`config.mk`:
```
export PLATFORM = ihp-sg13g2
export DESIGN_NAME = spi_transmitter
export DESIGN_NICKNAME = d
export VERILOG_FILES = /design/src/rtl/spi_transmitter.sv
export SDC_FILE = /design/constraint.sdc
export NUM_CORES = 1
export LEC_CHECK = 0
export ABC_AREA = 1
export BUFFER_PORTS_ARGS = -buffer_cell sg13g2_buf_4
export CORE_MARGIN = 22
export CORE_UTILIZATION = 50
export DETAILED_ROUTE_END_ITERATION = 8
export GPL_ROUTABILITY_DRIVEN = 0
export PLACE_DENSITY = 0.77
export REMOVE_ABC_BUFFERS = 1
export SYNTH_ARGS = -nofsm -noshare
export SYNTH_HDL_FRONTEND = slang
export SYNTH_SLANG_ARGS = --single-unit
```
`constraint.sdc`:
```
create_clock -name clk -period 1.46 [get_ports clk]
set_input_delay 0.146 -clock clk [delete_from_list [all_inputs] [get_ports clk]]
set_output_delay 0.146 -clock clk [all_outputs]
set_load 0.02 [all_outputs]
```
`src/rtl/spi_transmitter.sv`:
```
// Audio SPI link serializer: one DATA_WIDTH sample per FRAME_BITS-bit frame,
// MSB first, zero padded, with a free-running serial clock and CS gap control.
module spi_transmitter #(
    parameter int unsigned DATA_WIDTH   = 16,
    parameter int unsigned FRAME_BITS   = 32,
    parameter int unsigned HALF_DIV     = 2,
    parameter int unsigned CS_IDLE_BITS = 2
) (
    input  logic                  clk,
    input  logic                  reset,
    input  logic                  s_valid,
    input  logic [DATA_WIDTH-1:0] s_data,
    output logic                  s_ready,
    output logic                  serial_clk,
    output logic                  chip_select,
    output logic                  mosi,
    output logic                  busy,
    output logic                  frame_done
);

    localparam int unsigned DIV_W = (HALF_DIV > 1) ? $clog2(HALF_DIV) : 1;
    localparam int unsigned BIT_W = (FRAME_BITS > 1) ? $clog2(FRAME_BITS) : 1;
    localparam int unsigned GAP_W = $clog2(CS_IDLE_BITS + 1);

    typedef enum logic [0:0] {
        IDLE  = 1'b0,
        SHIFT = 1'b1
    } state_t;

    state_t                state;
    state_t                state_nxt;
    logic [DIV_W-1:0]      div_cnt;
    logic                  div_tc;
    logic                  fall_evt;
    logic [DATA_WIDTH-1:0] hold_data;
    logic                  hold_full;
    logic [DATA_WIDTH-1:0] shift_reg;
    logic [DATA_WIDTH-1:0] shift_nxt;
    logic [BIT_W-1:0]      bit_idx;
    logic [BIT_W-1:0]      bit_idx_nxt;
    logic [GAP_W-1:0]      gap_cnt;
    logic [GAP_W-1:0]      gap_nxt;
    logic                  cs_nxt;
    logic                  mosi_nxt;
    logic                  done_nxt;
    logic                  start_c;

    assign div_tc   = (div_cnt == DIV_W'(HALF_DIV - 1));
    assign fall_evt = div_tc && serial_clk;
    assign s_ready  = !hold_full;

    // Free-running serial clock divider
    always_ff @(posedge clk or posedge reset) begin
        if (reset) begin
            div_cnt    <= '0;
            serial_clk <= 1'b0;
        end else if (div_tc) begin
            div_cnt    <= '0;
            serial_clk <= !serial_clk;
        end else begin
            div_cnt    <= div_cnt + DIV_W'(1);
        end
    end

    // Holding register; load needs it empty and frame start needs it full
    always_ff @(posedge clk or posedge reset) begin
        if (reset) begin
            hold_data <= '0;
            hold_full <= 1'b0;
        end else if (start_c) begin
            hold_full <= 1'b0;
        end else if (s_valid && s_ready) begin
            hold_data <= s_data;
            hold_full <= 1'b1;
        end
    end

    // Frame state register
    always_ff @(posedge clk or posedge reset) begin
        if (reset) begin
            state       <= IDLE;
            bit_idx     <= '0;
            gap_cnt     <= GAP_W'(CS_IDLE_BITS);
            shift_reg   <= '0;
            chip_select <= 1'b1;
            mosi        <= 1'b0;
            busy        <= 1'b0;
            frame_done  <= 1'b0;
        end else begin
            state       <= state_nxt;
            bit_idx     <= bit_idx_nxt;
            gap_cnt     <= gap_nxt;
            shift_reg   <= shift_nxt;
            chip_select <= cs_nxt;
            mosi        <= mosi_nxt;
            busy        <= (state_nxt == SHIFT);
            frame_done  <= done_nxt;
        end
    end

    // Next state; every line change lands on a serial_clk falling edge
    always_comb begin
        state_nxt   = state;
        bit_idx_nxt = bit_idx;
        gap_nxt     = gap_cnt;
        shift_nxt   = shift_reg;
        cs_nxt      = chip_select;
        mosi_nxt    = mosi;
        done_nxt    = 1'b0;
        start_c     = 1'b0;
        if (fall_evt) begin
            case (state)
                IDLE: begin
                    cs_nxt   = 1'b1;
                    mosi_nxt = 1'b0;
                    if (gap_cnt < GAP_W'(CS_IDLE_BITS)) begin
                        gap_nxt = gap_cnt + GAP_W'(1);
                    end
                    if (hold_full && ((32'(gap_cnt) + 32'd1) >= CS_IDLE_BITS)) begin
                        start_c     = 1'b1;
                        cs_nxt      = 1'b0;
                        mosi_nxt    = hold_data[DATA_WIDTH-1];
                        shift_nxt   = hold_data;
                        bit_idx_nxt = '0;
                        state_nxt   = SHIFT;
                    end
                end
                SHIFT: begin
                    if (bit_idx == BIT_W'(FRAME_BITS - 1)) begin
                        cs_nxt    = 1'b1;
                        mosi_nxt  = 1'b0;
                        gap_nxt   = '0;
                        done_nxt  = 1'b1;
                        state_nxt = IDLE;
                    end else begin
                        // Zero fill makes the padding bits fall out naturally
                        bit_idx_nxt = bit_idx + BIT_W'(1);
                        shift_nxt   = shift_reg << 1;
                        mosi_nxt    = shift_nxt[DATA_WIDTH-1];
                    end
                end
                default: begin
                    state_nxt = IDLE;
                end
            endcase
        end
    end

endmodule

```
# ---- Yosys cells after proc, flatten, opt, wreduce, memory -nomap -nowiden
# Cells that the tools add are included.
# Widths: inputs -> output; s select.
dict set report classes {
  bitwise 2
  n_eq_ne 5
  add_sub_neg 4
  order_cmp 2
  muxes 26
  n_reduce_logical 10
}
# cell n
set op_table {}
lappend op_table {{$mux 15} 2}
lappend op_table {{$pmux 15 s2} 1}
lappend op_table {{$mux 1} 14}
lappend op_table {{$mux 5} 2}
lappend op_table {{$pmux 5 s2} 1}
lappend op_table {{$ne 2x2->1 const B} 3}
lappend op_table {{$pmux 1 s2} 3}
lappend op_table {{$reduce_and 3->1} 2}
lappend op_table {{$add 5x1->5 const B} 1}
lappend op_table {{$eq 5x5->1 const B} 1}
lappend op_table {{$mux 2} 2}
lappend op_table {{$pmux 2 s2} 1}
lappend op_table {{$reduce_and 2->1} 2}
lappend op_table {{$add 2x1->3 const B} 1}
lappend op_table {{$ge 3x2->1 const B} 1}
lappend op_table {{$logic_and 1x1->1} 3}
lappend op_table {{$add 2x1->2 const B} 1}
lappend op_table {{$logic_not 1->1} 2}
lappend op_table {{$lt 2x2->1 const B} 1}
lappend op_table {{$ne 2x1->1 const B} 1}
lappend op_table {{$not 1->1} 2}
lappend op_table {{$reduce_bool 2->1} 1}
lappend op_table {{$add 1x1->1 const B} 1}
dict set report totals {
  regBits 45
  out_inout_bits 6
  word_cells 60
}

# ---- Depth between registers and ports, before layout
# Gate-level depths: netlist of the first run.
dict set report logic_depth {
  word_depth 8
  mapped_depth 9
  ltp_nobuf 8
}

# ---- Worst setup path before layout of the first run
# OpenSTA, ideal clock, no wires.
dict set report synth_path {
  kind {flip-flop to flip-flop}
  from {reg state}
  to {reg bit_idx[0]}
  setup_ns 0.124
  arrival_ns 0.897
  path_slack_ns 0.439
  synth_period_minus_slack_ns 1.021
  path_buffers 3
  stages_incl_launch_ff 9
  required_ns 1.336
  path_cell_list {dfrbpq_1 -> buf_2 -> inv_1 -> nor2_1 -> nand2_1 -> nand2_2 -> buf_4 -> buf_8 -> a21oi_1}
}
dict set report synth_between {
  elab_chain_cells 3
}
# item line
set synth_lines {}
lappend synth_lines {{start, declared} 30} ;# state_t state;
lappend synth_lines {{start signal, assigned} 90} ;# state <= state_nxt;
lappend synth_lines {{$not 1->1} -}
lappend synth_lines {{$ne 2x2->1 (no line)} -}
lappend synth_lines {{$reduce_and 3->1 (no line)} -}
lappend synth_lines {{end signal, assigned} 91} ;# bit_idx <= bit_idx_nxt;
lappend synth_lines {{end, declared} 39} ;# logic [BIT_W-1:0] bit_idx;
# Several ways; a longest one is shown, not always the timed one.
# A chain may end at the register's enable or synchronous reset.

# ---- Worst setup path after layout of the first run
dict set report layout_path {
  from {reg bit_idx[0]}
  to {reg shift_reg[6]}
}
dict set report layout_between {
  elab_chain_cells 3
}
# item line
set layout_lines {}
lappend layout_lines {{$eq 5x5->1} 129} ;# if (bit_idx == BIT_W'(FRAME_BITS - 1)) begin
lappend layout_lines {{$ne 2x2->1 (no line)} -}
lappend layout_lines {{$reduce_and 3->1 (no line)} -}
lappend layout_lines {{end signal, assigned} 93} ;# shift_reg <= shift_nxt;
lappend layout_lines {{end, declared} 37} ;# logic [DATA_WIDTH-1:0] shift_reg;
# No other way between the ends.

==> results of run 1 <==
[final timing paths]
kind                                  from            to  cells after the start
min in group asynchronous            reset  shift_reg[5]                      2
worst min register to register     div_cnt       div_cnt                      1
max in group asynchronous            reset  hold_data[9]                      4
worst max register to register  bit_idx[0]  shift_reg[6]                      8
worst max-delay path            bit_idx[0]  shift_reg[6]                      8
worst min-delay path             s_data[3]  hold_data[3]                      3
[area by class of cell]
class | instances | area (µm²) | share of cell area (%)
sequential | 45 | 2205 | 51.75
clock buffer | 9 | 130.6 | 3.066
multi-input combinational | 135 | 1168 | 27.43
inverter | 36 | 196.0 | 4.600
timing repair buffer | 48 | 544.3 | 12.78
clock inverter | 3 | 16.33 | 0.3833
[layer usage]
layer / wire (µm) / GRT usage [%] / vias to the layer above
Metal1: - / - / 845
Metal2: 2901 / 11.68 / 583
Metal3: 2349 / 7.344 / 11
Metal4: 66 / 0 / 0
Metal5: 0 / 0 / -
[cell families after synthesis]
kind of cell | count (synthesis) | share of synthesized area (%)
simple gates | 78 | 16.33
compound gates | 52 | 13.07
buf+inv | 47 | 8.288
xor+xnor | 1 | 0.3947
flops | 45 | 59.94
mux | 4 | 1.973
[metrics by stage]
step | setup WS [ns] | utilization (%) | instances | total power [mW] | hold slack, ns
after floorplan | 0.02896 | - | 216 | 1.943 | 0.2478
after global placement | 0.2642 | 57.89 | 264 | 2.005 | 0.2577
after detailed placement | 0.2283 | 57.89 | 264 | 2.017 | 0.2702
after CTS | 0.2114 | 59.96 | 276 | 2.501 | 0.08228
after global routing | 0.08935 | 59.96 | 276 | 2.581 | 0.07596
final | 0.2160 | 59.96 | 276 | 2.479 | 0.08942
[cell usage in the layout, fill, tap and decap left out]
master    netlist  final
a21o_1          2      2
a21oi_1        22     22
a22oi_1         1      1
buf_1           6     20
buf_2           3      3
buf_4           1     33
buf_8           1      1
dfrbpq_1       45     45
inv_1          36     39
mux2_1          4      4
nand2_1        41     41
nand2_2         2      2
nand3_1         6      6
nand3b_1        1      1
nor2_1         24     24
nor2b_1         1      1
nor2b_2         1      1
nor3_1          1      1
o21ai_1        27     27
or2_1           1      1
xor2_1          1      1
[report_power, final]
part	internal, mW	switching (mW)	total [mW]
combinational	0.0786	0.0803	0.159
clock	0.232	0.256	0.488
sequential	1.80	0.0295	1.83
total	2.11	0.366	2.48
[worst register-to-register path: stages (launching register included)]
cell and delay, ns:
dfrbpq_1 0.23, nand2_2 0.08, nor2b_2 0.09, nand3_1 0.19, nand2_1 0.08, nand2_2 0.10, buf_8 0.10, buf_1 0.13
o21ai_1 0.11
[cells in the mapped netlist (all sizes together)]
| cell | number |
|---|---|
| a21o | 2 |
| a21oi | 22 |
| a22oi | 1 |
| buf | 11 |
| dfrbpq | 45 |
| inv | 36 |
| mux2 | 4 |
| nand2 | 43 |
| nand3 | 6 |
| nand3b | 1 |
| nor2 | 24 |
| nor2b | 2 |
| nor3 | 1 |
| o21ai | 27 |
| or2 | 1 |
| xor2 | 1 |
==> metrics.csv, run 1 <==
stage,metric,value,unit
worst_setup_path,r2r_slack,0.22,ns
cts,ctsHoldBuffers,0,
cts,cts_setup_buffers,0,
pwr,powerDensity,581.9,nW/µm²
global_routing,grt_pass1_vias,1501,
worst_setup_path,cp_max_fo,8,
floorplan,dieWidth,129.8,µm
floorplan,core_region_area,7105,µm²
worst_setup_path,crit_buf_inv,2,
sta,rsz0062_at_grt,no,
cells_and_area,postLayoutCellArea,4260,µm²
cts,clkLatencyLatePin,0.23,ns
global_routing,grt_max_degree,9,
placed_design,portBuffers,24,
cts,cts_buffers,9,
detailed_routing,wl_per_cell,19.26,µm
global_routing,grt_overflow,0,
cts,clock_path_buffers,2,
global_routing,grt_pass1_wl,8.798,mm
detailed_routing,drt_iter0_markers,76,
sta,tns,0,ns
sta,fin_crit_sh,85.20,%
worst_setup_path,cpLargestDelayFamily,simple AND/OR/NAND/NOR gates,
logic_synthesis,synth-seq-cells,45,
worst_setup_path,start_kind,flip-flop,
logic_synthesis,synth_area,3678,µm²
sta,finalHoldViolCount,0,
outcome,run_status,finished clean,
cts,cts-resized-gates,0,
logic_synthesis,ys_top_cells_by_area,"dfrbpq_1 60%, nand2_1 8.1%, o21ai_1 6.7%",
cts,clkTransAtPathRegs,0.05,ns
detailed_routing,ant_nets,0,
placed_design,place_area,4113,µm²
cells_and_area,largest_reg_flops,16,
cts,cts_tree,done,
detailed_routing,via_count,1439,
floorplan,dieArea,16840,µm²
cells_and_area,nFillCells,383,
global_routing,grt_antenna_before_repair,0,
logic_synthesis,synth_top_cell_by_area,dfrbpq_1,
worst_setup_path,slowest_delay,0.23,ns
logic_synthesis,syn_avg_cell_area,16.20,µm²
sta,fmax,803.9,MHz
sta,finClkSkew,0.006772,ns
placed_design,place.detailed.hpwl,4.209,mm
worst_setup_path,path_cells,nand2_2 -> nor2b_2 -> nand3_1 -> nand2_1 -> nand2_2 -> buf_8 -> buf_1 -> o21ai_1,
sta,setup_violations,0,
floorplan,tapCellCount,0,
detailed_routing,vias_per_cell,5.214,
sta,slew_headroom,90.12,%
cts,htree_levels,3,
sta,finalCriticalPeriod,1.244,ns
cells_and_area,diodes,0,
cts,clock_sinks,45,
cells_and_area,nets,294,
sta,drv_fanout,0,
worst_setup_path,critPathRequiredTime,1.55,ns
sta,worst_slew_pin_slew,0.2476,ns
worst_setup_path,crit_arrival,1.33,ns
pwr,p_leak,200.1,nW
logic_synthesis,synth_cell_type_count,21,
detailed_routing,detail_route.wirelength,5.317,mm
detailed_routing,drc,0,
floorplan,dieHeight,129.8,µm
worst_setup_path,slowest_stage,dfrbpq_1,
pwr,vdd_drop_max,0.005512,V
worst_setup_path,cp_common_cell,nand2_2,
worst_setup_path,path_class,reg2reg,
cells_and_area,post_route_cells_drive_above_1_share,14.49,%
cells_and_area,area_growth,15.84,%
logic_synthesis,syn_inst,227,
floorplan,start_util,51.76,%
cts,root_buffer,buf_4,
global_routing,track_usage,4.624,%
job,drv_cap,0,
logic_synthesis,synth_top_area_share,59.94,%
floorplan,io_pins,25,
detailed_routing,drtPass1Iterations,4,
logic_synthesis,ys_seq_area_share,59.94,%
floorplan,rows,22,
sta,final_max_slew_viol_count,0,
hold_path,hold_path_class,in2reg,
worst_setup_path,worstSetupEndpointType,flip-flop,
logic_synthesis,yosysWarningCount,1,
Note: power is estimated with default switching activity, not from simulation.
==> inputs of run 2 (changes only) <==
--- a/config.mk
+++ b/config.mk
@@ -9,8 +9,10 @@
 export BUFFER_PORTS_ARGS = -buffer_cell sg13g2_buf_4
 export CORE_MARGIN = 22
 export CORE_UTILIZATION = 50
+export CTS_BUF_LIST = sg13g2_buf_4 sg13g2_buf_8
 export DETAILED_ROUTE_END_ITERATION = 8
 export GPL_ROUTABILITY_DRIVEN = 0
+export GPL_TIMING_DRIVEN = 0
 export PLACE_DENSITY = 0.77
 export REMOVE_ABC_BUFFERS = 1
 export SYNTH_ARGS = -nofsm -noshare
==> run 2 against run 1 <==
Critical path depth is the same; sequential power about the same; non-clock buffer count grew 1; wire length is 10% higher; sequential share of layout area grew 0.066 points; global-route usage rose by 0.52 points; register-to-register slack got worse by 0.06 ns; clock power is 4% higher; sequential cell count is the same; worst hold slack worse by 0.00074 ns; first-iteration DRC count down 13%; critical path type unchanged; largest cell class unchanged.
==> metrics.csv, run 2 (synthesis results as in run 1) <==
stage,metric,value,unit,change
outcome,run_status,finished clean,,
detailed_routing,vias_per_cell,5.401,,+3.6%
sta,finalHoldViolCount,0,,unchanged
hold_path,whs_endpoint,hold_data[4],,
hold_path,min_path_cells,3,,unchanged
hold_path,hold_path_class,in2reg,,
hold_path,worstHoldStart,s_data[4],,
sta,rsz0062_at_grt,no,,
cts,ctsHoldBuffers,0,,unchanged
global_routing,grt_overflow,0,,unchanged
cells_and_area,postLayoutCellArea,4255,µm²,-0.13%
cells_and_area,nets,295,,+0.34%
placed_design,dp_worst_setup_slack,0.02594,ns,-0.2024 ns
cts,cts_buffers,9,,unchanged
floorplan,rows,22,,unchanged
floorplan,core_region_area,7105,µm²,unchanged
detailed_routing,drtPass1Iterations,4,,unchanged
floorplan,start_util,51.76,%,unchanged
sta,final_max_slew_viol_count,0,,unchanged
detailed_routing,via_count,1496,,+4.0%
cells_and_area,layout_commonest_cell,dfrbpq_1,,
worst_setup_path,cp_max_fo,8,,unchanged
cts,root_buffer,buf_4,,
global_routing,grt_max_degree,9,,unchanged
cells_and_area,utilization,59.88,%,-0.077 points
floorplan,dieHeight,129.8,µm,unchanged
worst_setup_path,r2r_cells,8,,unchanged
sta,fin_crit_sh,89.30,%,+4.1 points
cts,clkTransAtPathRegs,0.05,ns,about the same
global_routing,grt_antenna_before_repair,0,,unchanged
cts,htree_levels,3,,unchanged
job,drv_cap,0,,unchanged
sta,fmax,767.0,MHz,-4.6%
worst_setup_path,r2r_end,shift_reg[2],,
global_routing,track_usage,5.148,%,+0.52 points
floorplan,io_pins,25,,unchanged
placed_design,portBuffers,24,,unchanged
detailed_routing,ant_nets,0,,unchanged
sta,worst_slew_pin_slew,0.2339,ns,-0.01377 ns
worst_setup_path,path_class,reg2reg,,
sta,finClkSkew,0.004741,ns,-0.002030 ns
worst_setup_path,crit_arrival,1.40,ns,+0.07 ns
worst_setup_path,r2r_start,serial_clk,,
placed_design,place_area,4099,µm²,-0.35%
worst_setup_path,start_kind,flip-flop,,
cells_and_area,largest_reg_flops,16,,unchanged
cts,clock_sinks,45,,unchanged
cells_and_area,post_route_cells_drive_above_1_share,14.80,%,+0.31 points
sta,setup_ws,0.1563,ns,-0.05974 ns
placed_design,place.detailed.hpwl,4.510,mm,+7.2%
worst_setup_path,critPathRequiredTime,1.55,ns,about the same
floorplan,tapCellCount,0,,unchanged
floorplan,dieWidth,129.8,µm,unchanged
pwr,powerDensity,587.1,nW/µm²,+0.90%
detailed_routing,wl_per_cell,21.18,µm,+10%
sta,setup_violations,0,,unchanged
worst_setup_path,worstSetupEndpointType,flip-flop,,
detailed_routing,detail_route.wirelength,5.868,mm,+10%
cts,clkLatencyLatePin,0.23,ns,about the same
floorplan,dieArea,16840,µm²,unchanged
cts,cts_tree,done,,
sta,slew_headroom,90.67,%,+0.55 points
global_routing,grt_pass1_wl,9.835,mm,+12%
detailed_routing,drc,0,,unchanged
worst_setup_path,r2r_slack,0.16,ns,-0.06 ns
cells_and_area,layout_common_cells,"45 x dfrbpq_1, 41 x nand2_1, 38 x inv_1",,
sta,drv_fanout,0,,unchanged
cells_and_area,diodes,0,,unchanged
pwr,power,2.498,mW,+0.77%
detailed_routing,drt_iter0_markers,66,,-13%
pwr,vdd_drop_max,0.005296,V,-3.9%
cts,clock_path_buffers,2,,unchanged
global_routing,grt_pass1_vias,1605,,+6.9%
cells_and_area,area_growth,15.69,%,
sta,finalCriticalPeriod,1.304,ns,+0.05974 ns
pwr,p_leak,199.3,nW,-0.38%
## run 2: worst max-delay path: stages, from the launching register on
cell and delay (ns):
dfrbpq_1 0.22, nand2_1 0.12, inv_1 0.13, nand3_1 0.17, nand2_2 0.07, buf_1 0.17, buf_2 0.17, nand2_1 0.07
o21ai_1 0.05
## run 2: timing repair
item	CTS	global route
hold endpoints to repair	0	0
pin swaps	0	0
gates resized for setup	2	3
setup buffers	0	0
setup endpoints to repair	2	15
## run 2: how the worst max path moves through the flow
stage / startpoint / to / slack, ns / depth (start not counted)
after floorplan: state / bit_idx[4] / 0.03 / 7
after global routing: state / shift_reg[2] / 0.03 / 9
after detailed placement: state / shift_reg[4] / 0.03 / 9
after global placement: state / bit_idx[4] / -0.30 / 7
final: serial_clk / shift_reg[2] / 0.16 / 8
after CTS: state / shift_reg[10] / 0.03 / 9
## run 2: power breakdown
part           total (mW)  switching, mW  internal [mW]
Sequential           1.83         0.0291           1.80
Combinational       0.162         0.0839         0.0782
Clock               0.506          0.273          0.233
Total                2.50          0.386           2.11
## run 2: metal layers
layer | wire length (µm) | GRT usage, % | vias up
Metal1 | - | - | 848
Metal2 | 3319 | 13.72 | 638
Metal3 | 2469 | 7.632 | 10
Metal4 | 79 | 0 | 0
Metal5 | 0 | 0 | -
## run 2: stage by stage
step / hold slack, ns / std cells / TNS [ns]
floorplan: 0.2478 / 216 / 0
global route: 0.06924 / 277 / 0
finish: 0.08869 / 277 / 0
detailed placement: 0.2658 / 265 / 0
global placement: 0.2573 / 240 / -6.840
CTS: 0.08107 / 277 / 0
## run 2: layout make-up
class	count	area, µm²
clock inverter	3	16.33
fill	387	2850
timing repair buffer	49	537.1
inverter	36	197.8
sequential	45	2205
multi-input combinational	135	1168
clock buffer	9	130.6
==> inputs of run 3 (changes only) <==
==> constraint.sdc (replaced) <==
create_clock -name clk -period 1.65 [get_ports clk]
set_input_delay 0.165 -clock clk [delete_from_list [all_inputs] [get_ports clk]]
set_output_delay 0.165 -clock clk [all_outputs]
set_load 0.02 [all_outputs]
==> run 3 against run 2 <==
Design area down 0.21%; fmax down 11%; worst hold slack better by 0.020 ns; utilization down 0.13 points; critical endpoint is now shift_reg[4].
==> metrics.csv, run 3 (synthesis results as in run 1) <==
stage,metric,value,unit,change
outcome,run_status,finished clean,,
cells_and_area,utilization,59.75,%,-0.13 points
worst_setup_path,cp_common_cell,buf_1,,
floorplan,dieArea,16840,µm²,unchanged
sta,worst_slew_pin_slew,0.2342,ns,+0.0003073 ns
floorplan,tapCellCount,0,,unchanged
cells_and_area,postLayoutCellArea,4246,µm²,-0.21%
detailed_routing,wl_per_cell,21.15,µm,-0.17%
cells_and_area,nets,295,,unchanged
cells_and_area,nFillCells,387,,unchanged
cells_and_area,final_cells,277,,unchanged
worst_setup_path,worstSetupEndpointType,flip-flop,,
cells_and_area,layout_commonest_cell,dfrbpq_1,,
worst_setup_path,slowest_stage,dfrbpq_1,,
floorplan,dieWidth,129.8,µm,unchanged
floorplan,rows,22,,unchanged
sta,finalCriticalPeriod,1.471,ns,+0.1677 ns
sta,fin_crit_sh,89.18,%,-0.12 points
sta,setup_ws,0.1786,ns,+0.02231 ns
sta,rsz0062_at_grt,no,,
pwr,power,2.211,mW,-12%
cts,htree_levels,3,,unchanged
global_routing,grt_overflow,0,,unchanged
cells_and_area,area_growth,15.44,%,
detailed_routing,drt_iter0_markers,87,,+32%
sta,finClkSkew,0.005395,ns,+0.0006539 ns
worst_setup_path,start_kind,flip-flop,,
placed_design,dp_cells,265,,unchanged
cts,ctsHoldBuffers,0,,unchanged
cts,cts_tree,done,,
cts,cts-resized-gates,0,,-2
cts,cts_buffers,9,,unchanged
placed_design,place.detailed.hpwl,4.510,mm,unchanged
detailed_routing,via_count,1490,,-0.40%
sta,finalHoldViolCount,0,,unchanged
global_routing,grt_max_degree,9,,unchanged
cells_and_area,diodes,0,,unchanged
floorplan,io_pins,25,,unchanged
cells_and_area,layout_common_cells,"45 x dfrbpq_1, 41 x nand2_1, 39 x inv_1",,
cells_and_area,post_route_cells_drive_above_1_share,13.00,%,-1.8 points
worst_setup_path,cp_max_fo,8,,unchanged
detailed_routing,drtPass1Iterations,4,,unchanged
cts,clock_path_buffers,2,,unchanged
worst_setup_path,critPathRequiredTime,1.74,ns,+0.19 ns
pwr,p_leak,199.7,nW,+0.20%
global_routing,grt_antenna_before_repair,0,,unchanged
hold_path,hold_path_class,in2reg,,
cts,clock_sinks,45,,unchanged
cts,clkTransAtPathRegs,0.05,ns,about the same
floorplan,core_region_area,7105,µm²,unchanged
placed_design,portBuffers,24,,unchanged
worst_setup_path,slowest_delay,0.21,ns,about the same
pwr,vdd_drop_max,0.004674,V,-12%
detailed_routing,ant_nets,0,,unchanged
floorplan,start_util,51.76,%,unchanged
placed_design,place_area,4099,µm²,unchanged
sta,tns,0,ns,unchanged
global_routing,grt_pass1_wl,9.820,mm,-0.15%
worst_setup_path,path_cells,buf_1 -> inv_1 -> nor2_1 -> nand2_1 -> nand2_2 -> buf_1 -> buf_1 -> nand2_1 -> o21ai_1,,
floorplan,dieHeight,129.8,µm,unchanged
cells_and_area,largest_reg_flops,16,,unchanged
sta,slew_headroom,90.66,%,about the same
global_routing,grt_pass1_vias,1607,,+0.12%
global_routing,track_usage,5.142,%,-0.0059 points
detailed_routing,drc,0,,unchanged
sta,final_max_slew_viol_count,0,,unchanged
cts,cts_setup_buffers,0,,unchanged
cts,clkLatencyLatePin,0.23,ns,about the same
pwr,powerDensity,520.7,nW/µm²,-11%
cts,root_buffer,buf_4,,
sta,drv_fanout,0,,unchanged
placed_design,dp_worst_setup_slack,0.2159,ns,+0.1900 ns
sta,holdWs,0.1089,ns,+0.02019 ns
detailed_routing,vias_per_cell,5.379,,-0.40%
worst_setup_path,path_class,reg2reg,,
worst_setup_path,crit_arrival,1.57,ns,+0.17 ns
detailed_routing,detail_route.wirelength,5.858,mm,-0.17%
sta,setup_violations,0,,unchanged
sta,fmax,679.6,MHz,-11%
job,drv_cap,0,,unchanged
## run 3: changes by cell type in the layout (fill, tap and decap cells not counted)
cell | previous run | this run
buf_1 | 21 | 25
buf_2 | 4 | 0
inv_2 | 1 | 0
inv_1 | 38 | 39
## run 3: path summary, 6_finish.rpt
path	start	endpoint	slack (ns)	cells after the start
setup / recovery	state	shift_reg[4]	0.18	9
hold / removal	s_data[4]	hold_data[4]	0.11	3
setup reg to reg	state	shift_reg[4]	0.18	9
hold reg to reg	div_cnt	div_cnt	0.28	1
max in group asynchronous	reset	hold_data[14]	0.79	5
min in group asynchronous	reset	shift_reg[0]	0.29	3
## run 3: routing by layer
layer | global-route usage [%] | routed length (µm) | share of wire (%) | vias up
Metal3 | 7.632 | 2479 | 42 | 15
Metal2 | 13.69 | 3251 | 55 | 626
Metal5 | 0 | 0 | 0 | -
Metal4 | 0 | 128 | 2.2 | 0
Metal1 | - | - | - | 849
## run 3: cell type report
cell class                      count  area [µm²]  share of cell area [%]
Clock inverter                      3       16.33                  0.3846
Sequential cell                    45        2205                   51.92
Inverter                           36       196.0                   4.615
Clock buffer                        9       130.6                   3.077
Multi-Input combinational cell    135        1168                   27.52
Timing Repair Buffer               49       529.8                   12.48
## run 3: power by group
part / switching [mW] / total [mW] / internal, mW
Sequential: 0.0257 / 1.62 / 1.59
Clock: 0.242 / 0.448 / 0.206
Combinational: 0.0742 / 0.143 / 0.0692
## run 3: worst max-delay path, delay by kind of cell, from the launching register on
| kind | cells | cell delay, ns |
|---|---|---|
| simple gates | 4 | 0.39 |
| compound gates | 1 | 0.05 |
| buf+inv | 4 | 0.69 |
| flops | 1 | 0.21 |
